### config.mk
export PLATFORM = ihp-sg13g2
export DESIGN_NAME = mioc_dma_req
export DESIGN_NICKNAME = d
export VERILOG_FILES = /design/src/rtl/mioc_dma_req.sv
export SDC_FILE = /design/constraint.sdc
export NUM_CORES = 1
export LEC_CHECK = 0
export ABC_AREA = 1
export BUFFER_PORTS_ARGS = -buffer_cell sg13g2_buf_1
export CAP_MARGIN = 20
export CORE_MARGIN = 22
export CORE_UTILIZATION = 47
export CTS_CLUSTER_SIZE = 5
export DETAILED_ROUTE_END_ITERATION = 8
export PLACE_DENSITY = 0.73
export SLEW_MARGIN = 10
export SYNTH_ARGS = -nofsm -noshare
export SYNTH_HDL_FRONTEND = slang
export SYNTH_SLANG_ARGS = --single-unit
### constraint.sdc
create_clock -name B_PHI -period 1.6 [get_ports B_PHI]
set_input_delay 0.16 -clock B_PHI [delete_from_list [all_inputs] [get_ports B_PHI]]
set_output_delay 0.16 -clock B_PHI [all_outputs]
set_load 0.005 [all_outputs]
### src/rtl/mioc_dma_req.sv
// ---------------------------------------------------------------------------
// mioc_dma_req -- DMA block-transfer requester for the MIOC RAM bus.
//
// On START (sampled only while idle) it latches direction, base address and
// byte count. It then requests the bus from the MIOC (OS3_N) and waits for the
// grant (IS3_N), giving up after TIMEOUT cycles. For each byte it runs a fixed
// SETUP / STROBE / NEXT sequence, with STROBE stretched by WAIT_N. Finally it
// releases the bus and waits for the MIOC to drop the grant. If the grant
// disappears mid-transfer, the block aborts.
//
// Ports
//   B_PHI      in   system clock, rising edge
//   RESET      in   asynchronous active-high reset
//   START      in   begin a block transfer (idle only)
//   WR         in   1 = write RAM (N_BWR), 0 = read RAM (BRD_N)
//   BASE_ADDR  in   [15:0] first transfer address
//   COUNT      in   [7:0] byte count, 0 encodes 256
//   IS3_N      in   bus grant from MIOC, active low
//   WAIT_N     in   memory wait, active low
//   OS3_N      out  bus request to MIOC, active low
//   DMA_N      out  low while this block owns the RAM bus
//   BA         out  [15:0] current transfer address
//   N_BWR      out  write strobe, active low
//   BRD_N      out  read strobe, active low
//   BUSY       out  high whenever not idle
//   DONE       out  one-cycle pulse on normal completion
//   ERR        out  one-cycle pulse on grant timeout or grant loss
// ---------------------------------------------------------------------------
module mioc_dma_req #(
   parameter int unsigned TIMEOUT = 255
) (
   input  logic        B_PHI,
   input  logic        RESET,
   input  logic        START,
   input  logic        WR,
   input  logic [15:0] BASE_ADDR,
   input  logic [7:0]  COUNT,
   input  logic        IS3_N,
   input  logic        WAIT_N,
   output logic        OS3_N,
   output logic        DMA_N,
   output logic [15:0] BA,
   output logic        N_BWR,
   output logic        BRD_N,
   output logic        BUSY,
   output logic        DONE,
   output logic        ERR
);

   // Wait counter only needs to reach TIMEOUT-1: the grant check on the edge
   // where it holds TIMEOUT-1 is the TIMEOUT-th edge spent in REQ.
   localparam int unsigned CW = (TIMEOUT < 2) ? 1 : $clog2(TIMEOUT);
   localparam logic [CW-1:0] WAIT_LAST = CW'(TIMEOUT - 1);

   typedef enum logic [2:0] {
      S_IDLE    = 3'd0,
      S_REQ     = 3'd1,
      S_SETUP   = 3'd2,
      S_STROBE  = 3'd3,
      S_NEXT    = 3'd4,
      S_RELEASE = 3'd5
   } state_t;

   state_t          r_state;
   logic            r_wr;
   logic [15:0]     r_addr;
   logic [7:0]      r_remain;   // bytes left after the current one
   logic [CW-1:0]   r_wait;

   logic            r_os3_n;
   logic            r_dma_n;
   logic [15:0]     r_ba;
   logic            r_n_bwr;
   logic            r_brd_n;
   logic            r_busy;
   logic            r_done;
   logic            r_err;

   state_t          w_state_nxt;
   logic            w_latch;
   logic            w_advance;
   logic            w_done_nxt;
   logic            w_err_nxt;
   logic [15:0]     w_addr_nxt;
   logic [7:0]      w_remain_nxt;
   logic [CW-1:0]   w_wait_nxt;
   logic            w_os3_n_nxt;
   logic            w_dma_n_nxt;
   logic [15:0]     w_ba_nxt;
   logic            w_n_bwr_nxt;
   logic            w_brd_n_nxt;

   // Next-state selection and completion/error pulse generation.
   always_comb begin
      w_state_nxt = r_state;
      w_latch     = 1'b0;
      w_advance   = 1'b0;
      w_done_nxt  = 1'b0;
      w_err_nxt   = 1'b0;
      case (r_state)
         S_IDLE: begin
            if (START) begin
               w_state_nxt = S_REQ;
               w_latch     = 1'b1;
            end else begin
               w_state_nxt = S_IDLE;
            end
         end
         S_REQ: begin
            if (!IS3_N) begin
               w_state_nxt = S_SETUP;
            end else if (r_wait == WAIT_LAST) begin
               w_state_nxt = S_IDLE;
               w_err_nxt   = 1'b1;
            end else begin
               w_state_nxt = S_REQ;
            end
         end
         S_SETUP: begin
            if (IS3_N) begin
               w_state_nxt = S_IDLE;
               w_err_nxt   = 1'b1;
            end else begin
               w_state_nxt = S_STROBE;
            end
         end
         S_STROBE: begin
            // Grant loss takes priority over a memory wait.
            if (IS3_N) begin
               w_state_nxt = S_IDLE;
               w_err_nxt   = 1'b1;
            end else if (!WAIT_N) begin
               w_state_nxt = S_STROBE;
            end else begin
               w_state_nxt = S_NEXT;
            end
         end
         S_NEXT: begin
            if (IS3_N) begin
               w_state_nxt = S_IDLE;
               w_err_nxt   = 1'b1;
            end else begin
               w_advance = 1'b1;
               if (r_remain == 8'd0) begin
                  w_state_nxt = S_RELEASE;
               end else begin
                  w_state_nxt = S_SETUP;
               end
            end
         end
         S_RELEASE: begin
            if (IS3_N) begin
               w_state_nxt = S_IDLE;
               w_done_nxt  = 1'b1;
            end else begin
               w_state_nxt = S_RELEASE;
            end
         end
         default: begin
            w_state_nxt = S_IDLE;
         end
      endcase
   end

   // Datapath next values: latched parameters, address/count stepping, wait counter.
   always_comb begin
      w_addr_nxt   = r_addr;
      w_remain_nxt = r_remain;
      if (w_latch) begin
         w_addr_nxt   = BASE_ADDR;
         w_remain_nxt = COUNT - 8'd1;   // COUNT=0 gives 255 more, i.e. 256 bytes
      end else if (w_advance) begin
         w_addr_nxt   = r_addr + 16'd1;
         w_remain_nxt = r_remain - 8'd1;
      end else begin
         w_addr_nxt   = r_addr;
         w_remain_nxt = r_remain;
      end
      if (r_state == S_REQ) begin
         w_wait_nxt = r_wait + CW'(1);
      end else begin
         w_wait_nxt = '0;
      end
   end

   // Output values decoded from the state being entered, so they can be registered.
   always_comb begin
      w_os3_n_nxt = 1'b1;
      w_dma_n_nxt = 1'b1;
      w_n_bwr_nxt = 1'b1;
      w_brd_n_nxt = 1'b1;
      w_ba_nxt    = r_ba;
      case (w_state_nxt)
         S_REQ: begin
            w_os3_n_nxt = 1'b0;
         end
         S_SETUP: begin
            w_os3_n_nxt = 1'b0;
            w_dma_n_nxt = 1'b0;
            w_ba_nxt    = w_addr_nxt;
         end
         S_STROBE: begin
            w_os3_n_nxt = 1'b0;
            w_dma_n_nxt = 1'b0;
            if (r_wr) begin
               w_n_bwr_nxt = 1'b0;
            end else begin
               w_brd_n_nxt = 1'b0;
            end
         end
         S_NEXT: begin
            w_os3_n_nxt = 1'b0;
            w_dma_n_nxt = 1'b0;
         end
         default: begin
            w_os3_n_nxt = 1'b1;
            w_dma_n_nxt = 1'b1;
         end
      endcase
   end

   // State, datapath and registered outputs.
   always_ff @(posedge B_PHI or posedge RESET) begin
      if (RESET) begin
         r_state  <= S_IDLE;
         r_wr     <= 1'b0;
         r_addr   <= 16'h0000;
         r_remain <= 8'd0;
         r_wait   <= '0;
         r_os3_n  <= 1'b1;
         r_dma_n  <= 1'b1;
         r_ba     <= 16'h0000;
         r_n_bwr  <= 1'b1;
         r_brd_n  <= 1'b1;
         r_busy   <= 1'b0;
         r_done   <= 1'b0;
         r_err    <= 1'b0;
      end else begin
         r_state  <= w_state_nxt;
         if (w_latch) begin
            r_wr <= WR;
         end else begin
            r_wr <= r_wr;
         end
         r_addr   <= w_addr_nxt;
         r_remain <= w_remain_nxt;
         r_wait   <= w_wait_nxt;
         r_os3_n  <= w_os3_n_nxt;
         r_dma_n  <= w_dma_n_nxt;
         r_ba     <= w_ba_nxt;
         r_n_bwr  <= w_n_bwr_nxt;
         r_brd_n  <= w_brd_n_nxt;
         r_busy   <= (w_state_nxt != S_IDLE);
         r_done   <= w_done_nxt;
         r_err    <= w_err_nxt;
      end
   end

   assign OS3_N = r_os3_n;
   assign DMA_N = r_dma_n;
   assign BA    = r_ba;
   assign N_BWR = r_n_bwr;
   assign BRD_N = r_brd_n;
   assign BUSY  = r_busy;
   assign DONE  = r_done;
   assign ERR   = r_err;

endmodule

== After elaboration in Yosys (flattened, before gate mapping) ==
Index checks and enable logic that the tools add are counted.
Word-level totals
  logic and storage cells: 64
  register bits: 59
Operators by class
  reductions and logical operators: 7
  multiplexer cells: 30
  add/subtract/negate cells: 4
  equal/unequal tests: 10
Operators by type and width (count)
  two-way mux 16 bit: 2
  two-way mux 8 bit: 3
  case mux 3 bit (6 select lines): 1
  adder 16 x 1 -> 16 bit (second input constant): 1
  two-way mux 1 bit: 16
  subtractor 8 x 1 -> 8 bit (second input constant): 2
  two-way mux 3 bit: 5
  == test 3 x 2 -> 1 bit (second input constant): 4
  == test 3 bit (second input constant): 3
  adder 8 x 1 -> 8 bit (second input constant): 1
  == test 8 bit (second input constant): 1
  zero test 8 bit: 1
  == test 3 x 1 -> 1 bit (second input constant): 2
  OR reduction 3 bit: 2
  two-way mux 2 bit: 2
  OR reduction 4 bit: 1
  zero test 3 bit: 1
  nonzero test 3 bit: 1
  case mux 1 bit (2 select lines): 1
  nonzero test 2 bit: 1

== Longest topological paths before layout ==
Gate-level depths: netlist of the first run.
  depth after elaboration: 7
  mapped depth: 13

== Least setup slack after synthesis of the first run ==
OpenSTA, ideal clock, no wires.
  kind: register -> register
  start point: register r_state[2]
  end point: register r_ba[14] (netlist: BA[14])
  path slack: -0.063 ns
  required time: 1.483 ns
  period minus slack after synthesis: 1.663 ns
  data arrival time: 1.546 ns
  buffers on the path: 0
  cell stages (with the launch flop): 14
  cell sequence: dfrbpq_1 > inv_2 > nor2_2 > nand3_1 > nor3_2 > nand4_1 > nor3_2 > nand4_1 > nor3_2 > nand2_1 > xor2_1 > nand2_2 > nand3_1 > nand2_1
Between the ends
  longest elaborated chain between the ends: 4
Ends and longest elaborated chain
  start, declared: RTL line 64  | state_t r_state;
  start signal, assigned: RTL line 239  | r_state <= w_state_nxt;
  branches (longest 4 deep; another with case mux 3 bit (6 select lines))
  end signal, assigned: RTL line 250  | r_ba <= w_ba_nxt;
  end, declared: RTL line 72  | logic [15:0] r_ba;
Several ways; the timed one is not identified.
A chain may end at the register's enable or synchronous reset.

== Worst setup path after layout of the first run ==
  start point: register r_state[2]
  end point: register r_ba[13] (netlist: BA[13])
The elaborated chain is that of the path after synthesis.

==> impl_metrics.yaml, run 1 <==
status:
  status: "finished with violations"
  violations: "fanout limit, setup timing"
global_route:
  grt_pass1_wl_mm: 14.16
  grtUsageTotal_pct: 5.831
  grt_pass1_vias: 2404
  grt_start_max_net_pins: 17
  busiest_layer: "Metal2"
  use_metal2_pct: 14.45
  gr-total-overflow: 0
  grtUsagemetal3_pct: 9.328
  grt_util_metal4_pct: 0.1924
  grt_antenna_before_repair: 0
final_layout:
  finalNetCount: 447
  diodes: 0
  fin_util_pct: 58.97
  fin_cells: 420
  drive_above_1_share_pct: 9.762
  area_growth_pct: 23.26
placement:
  dp_hpwl_mm: 6.791
  port_buffers: 52
  dp_cells: 383
  gp_congestion: 0.5096
flow_run:
  timing.max_cap.violations: 0
setup_path:
  critPathMaxFanout: 5
  rr_endpoint: "BA[13]"
  r2r_setup_slack_ps: -50
  cp_data_arrival_time_ps: 1860
  worstPathRequired_ps: 1800
  path_class: "reg2reg"
  start_kind: "flop"
  rr_worst_depth: 13
  timing.rr.start: "r_state[2]"
  cp-end-kind: "flop"
route:
  drtIter0Drc: 70
  vias: 2267
  routed_wl_mm: 8.886
  drt_pre_antenna_iters: 4
  wl_per_cell_um: 21.16
  drcViolationCount: 0
  ant_nets: 0
  viasPerCell: 5.398
cts:
  cts_root_buffer: "buf_4"
  cts_buffer_depth: 2
  clock-sinks: 59
  numCtsBuffers: 17
  path_clk_slew_ps: 30
  cts_tree: "built"
  clkLatencyLatePin_ps: 330
  htree_levels: 4
synth:
  yosys.area_share.simple_pct: 21.50
  synthesis.area_sq_um: 5039
  postSynthCellCount: 304
  synth_cell_types: 24
  synthXorXnorAreaFrac_pct: 2.305
  syn_area_per_cell_sq_um: 16.57
  synth_comb_area_leader: "simple AND/OR/NAND/NOR gates"
  synth.net_count: 334
  yosysSeqAreaShare_pct: 57.36
  ys_seq_elements: 59
  synth_warnings: 1
  muxShareOfSynthArea_pct: 5.041
  synth-compound-area-share_pct: 7.814
floorplanning:
  start_util_pct: 47.84
  rows: 27
  die_height_um: 147.5
  coreArea_sq_um: 10530
  die_area_sq_um: 21770
  tap_cells: 0
  pin_count: 53
  die_w_um: 147.5
sta:
  period_minus_slack_ps: 1653
  hold_viol: 0
  relSlewSlack_pct: 91.13
  tightestPinTransition_ps: 222.4
  slew_violations: 0
  hold_ws_ps: 23.04
  fin_crit_sh_pct: 103.3
  fmax_ghz: 0.6050
  drv_fanout: 1
  skew_ps: 5.035
  finalWorstSetupSlack_ps: -53.03
  rsz0062_at_grt: "yes"
  finalSetupViolCount: 6
power_and_ir_drop:
  pwr-share-comb_pct: 24.0
  p_per_area_nw_per_um2: 883.0
  vdd_drop_max_uv: 8695
  power_switching_w: 0.001325
  share_seq_of_total_power_pct: 54.5
  power_leakage_nw: 302.8
  p_clk_share_pct: 21.4
  power_w: 0.005484
  swShare_pct: 24.17
  p_int_w: 0.004159
worst_hold_path:
  hold_depth: 3
  worstHoldPathType: "in2reg"
  hp-start: "BASE_ADDR[11]"
  holdPathEnd: "r_addr[11]"
-- cell type report --
class,count,area [sq um]
clock buffers,17,391.9
clock inverters,5,27.22
fillers,579,4322
inverters,45,246.8
multi-input cells,193,1891
flip-flops and latches,59,2890
repair buffers,101,763.9
-- cells in the mapped netlist --
cell / n / area (sq um)
dfrbpq_1: 59 / 2890
inv_1: 44 / 239.5
nand2_1: 42 / 304.8
nor2_1: 29 / 210.5
o21ai_1: 25 / 226.8
a21oi_1: 14 / 127.0
mux2_1: 14 / 254.0
nand3_1: 14 / 127.0
nor2b_1: 10 / 90.72
nor3_1: 10 / 90.72
nand2b_1: 7 / 63.50
buf_1: 5 / 36.29
nand4_1: 5 / 54.43
xnor2_1: 5 / 72.58
and2_1: 3 / 27.22
nor3_2: 3 / 48.99
nor4_1: 3 / 32.66
xor2_1: 3 / 43.55
a21o_1: 2 / 25.40
buf_2: 2 / 18.14
nor2_2: 2 / 21.77
a221oi_1: 1 / 14.52
inv_2: 1 / 7.258
nand2_2: 1 / 10.89
-- worst max-delay path by stage --
stage | start | endpoint | slack (ps) | depth (start not counted)
2_1_floorplan | r_state[2] | BA[14] | -60 | 13
3_3_place_gp | IS3_N | BA[14] | 20 | 13
3_5_place_dp | IS3_N | BA[14] | -40 | 13
4_1_cts | r_state[1] | BA[15] | -30 | 12
5_1_grt | r_state[2] | BA[13] | -190 | 13
6_report | r_state[2] | BA[13] | -50 | 13
-- critical path, stage by stage (launching register included) --
cell and delay [ps]:
dfrbpq_1 190, inv_2 40, nor2_2 50, nand3_1 110, nor3_2 110, nand4_1 160, nor3_2 110, nand4_1 180
nor3_2 180, buf_1 120, xnor2_1 90, nand2_1 60, o21ai_1 60, a21oi_1 80
-- power groups by stage --
stage | clock, W | combinational [W] | sequential, W
finish | 0.00118 | 0.00132 | 0.00299
global route | 0.00125 | 0.00150 | 0.00303
CTS | 0.00120 | 0.00129 | 0.00299
detailed placement | 0 | 0.00127 | 0.00301
global placement | 0 | 0.00124 | 0.00299
floorplan | 0 | 0.000866 | 0.00297
-- repair_timing --
item,CTS,global route
pin swaps,2,5
hold buffers,0,2
endpoints found under the hold margin,0,2
gates resized for setup,1,12
setup endpoints to repair,5,22
setup buffers,8,9
-- per-stage QoR --
stage | setup WS [ps] | TNS, ps | area, sq um
after floorplan | -62.84 | -221.5 | 5039
after global placement | 18.65 | 0 | 5614
after detailed placement | -40.10 | -104.3 | 5614
after CTS | -29.11 | -54.21 | 6098
after global routing | -191.3 | -1365 | 6211
final | -53.03 | -199.5 | 6211
-- flip-flops by register name, summed over array words and instances, names as in the netlist, 3 cells and up --
| register | flops |
|---|---|
| r_remain | 8 |
| r_wait | 8 |
| r_state | 3 |
| BA | 16 |
| r_addr | 16 |
-- layout by cell type (no fill, tap or decap), types with 6 or more instances in the layout --
master	Yosys	layout
nor3_1	10	8
nand2_2	1	6
nor2b_1	10	9
mux2_1	14	14
nand2b_1	7	7
dfrbpq_1	59	59
buf_1	5	92
nand2_1	42	37
buf_2	2	7
a21oi_1	14	14
nor2_1	29	27
o21ai_1	25	25
nand3_1	14	14
inv_1	44	49
buf_8	0	16
-- cell families after synthesis --
family,Yosys count
muxes,14
buffers and inverters,52
DFF,59
and+or+nand+nor,129
xor gates and xnor gates,8
AOI/OAI and AO/OA,42
-- layer usage --
| layer | wire length [um] | share of wire (%) |
|---|---|---|
| Metal3 | 3854 | 43 |
| Metal4 | 152 | 1.7 |
| Metal2 | 4879 | 55 |
| Metal5 | 0 | 0 |
No activity file was read; power rests on OpenSTA's default activity.
==> run 2: changes to the inputs <==
ABC_AREA = unset   (was 1)
==> impl_metrics.yaml, run 2 <==
floorplanning:
  rows: 28
  die_area_sq_um: 22760
  tap_cells: 0
  die_w_um: 150.9
  start_util_pct: 47.59
  die_height_um: 150.9
  coreArea_sq_um: 11280
  pin_count: 53
power_and_ir_drop:
  p_per_area_nw_per_um2: 869.9
  power_leakage_nw: 344.4
  vdd_drop_max_uv: 9855
synth:
  synthXorXnorAreaFrac_pct: 5.950
  synth_top_area_share_pct: 53.86
  synth_comb_area_leader: "simple AND/OR/NAND/NOR gates"
  postSynthCellCount: 301
  synth-compound-area-share_pct: 7.232
  synth_top_area_cell: "dfrbpq_1"
  synth_warnings: 1
  synth-main-ff-cell: "dfrbpq_1"
  synth.net_count: 331
  yosysSeqAreaShare_pct: 53.86
  synthesis.area_sq_um: 5367
  yosys.area_share.simple_pct: 22.45
  ys_top_cells_by_count: "dfrbpq_1 (59), nor2_1 (28), o21ai_1 (27)"
  muxShareOfSynthArea_pct: 6.491
  syn_area_per_cell_sq_um: 17.83
  ys_seq_elements: 59
  ys_top_cells_by_area: "dfrbpq_1 (54%), mux2_1 (5.7%), o21ai_1 (4.6%), nor2_1 (3.8%), nand2_1 (3.4%)"
  synth_cell_types: 31
  synth.most_common_cell: "dfrbpq_1"
sta:
  drv_fanout: 1
  hold_viol: 0
  rsz0062_at_grt: "no"
  finalWorstSetupSlack_ps: 186.6
  finalSetupViolCount: 0
  hold_ws_ps: 24.63
  slew_violations: 0
  relSlewSlack_pct: 88.94
  fin_crit_sh_pct: 88.33
  period_minus_slack_ps: 1413
  fmax_ghz: 0.7075
  tightestPinTransition_ps: 277.3
  tns_ps: 0
  skew_ps: 3.269
setup_path:
  cp_data_arrival_time_ps: 1630
  critPathMaxFanout: 8
  crit_start: "r_state[2]"
  timing.rr.start: "r_state[2]"
  crit_slowest_cell: "dfrbpq_1"
  path_class: "reg2reg"
  cp-end-kind: "flop"
  critical_path.cell_chain: "nor2b_1 -> buf_1 -> buf_1 -> nand4_1 -> nor2_1 -> xor2_1 -> mux2_1"
  start_kind: "flop"
  max_stage_delay_ps: 250
  cp_common_cell: "buf_1"
  worstPathRequired_ps: 1810
route:
  drcViolationCount: 0
  ant_nets: 0
  wl_per_cell_um: 23.27
  metal2_length_mm: 4.908
  vias: 2286
  dr_wl_metal3_mm: 4.128
  wl_metal4_um: 164
  routed_wl_mm: 9.214
  drt_pre_antenna_iters: 4
  top_layer: "Metal5"
  drtIter0Drc: 93
  viasPerCell: 5.773
final_layout:
  drive_above_1_share_pct: 7.071
  layout_common_cells: "buf_1 (71), dfrbpq_1 (59), nor2_1 (28), o21ai_1 (27), nand2_1 (25)"
  finalNetCount: 423
  area_growth_pct: 17.95
  diodes: 0
  fillerInstances: 622
  final_common_cell: "buf_1"
placement:
  port_buffers: 52
  gp_congestion: 0.5128
  dp_hpwl_mm: 7.168
  dp_worst_setup_slack_ps: 201.9
cts:
  cts_root_buffer: "buf_4"
  clock-sinks: 59
  path_clk_slew_ps: 30
  cts_tree: "built"
  cts_buffer_depth: 2
  htree_levels: 4
  clkLatencyLatePin_ps: 330
  numCtsBuffers: 17
worst_hold_path:
  hp-start: "BASE_ADDR[5]"
  worstHoldPathType: "in2reg"
global_route:
  grtUsageTotal_pct: 5.857
  grt_antenna_before_repair: 0
  grt_pass1_wl_mm: 14.36
  grt_start_max_net_pins: 17
  gr-total-overflow: 0
  grt_pass1_vias: 2391
status:
  violations: "fanout limit"
  status: "finished with violations"
flow_run:
  timing.max_cap.violations: 0
-- run 2: worst max-delay path: cells and delay by family (launching register included) --
family | cells | cell delay [ps]
simple gates | 3 | 500
buf+inv | 2 | 310
flops | 1 | 250
xor+xnor | 1 | 130
mux | 1 | 100
-- run 2: metrics by stage --
step	instance area (sq um)	cells	total power, W	utilization [%]
floorplan	5367	301	0.003945	-
global placement	5830	369	0.004325	51.69
detailed placement	5830	369	0.004342	51.69
CTS	6298	394	0.005553	55.84
global route	6330	396	0.005786	56.13
finish	6330	396	0.005507	56.13
-- run 2: path summary, 6_finish.rpt --
check | end | slack (ps) | depth (start not counted)
max reg2reg | r_remain[7] | 190 | 7
max | r_remain[7] | 190 | 7
max in group asynchronous | BA[11] | 950 | 4
min | r_addr[5] | 20 | 3
min reg2reg | BRD_N | 250 | 1
min in group asynchronous | r_wr | 210 | 2
-- run 2: metal layers --
metal / GRT usage [%] / vias to the layer above
Metal1: - / 1269
Metal2: 14.37 / 986
Metal3: 9.612 / 29
Metal4: 0 / 2
Metal5: 0 / -
-- run 2: area by class of cell --
type                    instances  area [sq um]  area share, %
flip-flops and latches         59          2890          45.66
multi-input cells             215          2261          35.71
clock inverters                 5         27.22         0.4299
repair buffers                 82         662.3          10.46
inverters                      18         97.98          1.548
clock buffers                  17         391.9          6.191
-- run 2: cell families (layout without fill, tap and decap cells) --
group / count (synthesis) / after routing
flops: 59 / 59
buf+inv: 27 / 122
simple gates: 133 / 133
compound gates: 41 / 41
xor+xnor: 22 / 22
mux: 19 / 19
-- run 2: report_power, final --
group | total [W] | switching (W) | internal [W]
Clock | 0.00118 | 0.000419 | 0.000760
Combinational | 0.00125 | 0.000617 | 0.000637
Sequential | 0.00307 | 0.000277 | 0.00280
Total | 0.00551 | 0.00131 | 0.00419
-- run 2: repair_timing --
item	CTS	global route
hold buffers	3	2
hold endpoints to repair	3	2
setup buffers	0	0
resized for setup	0	0
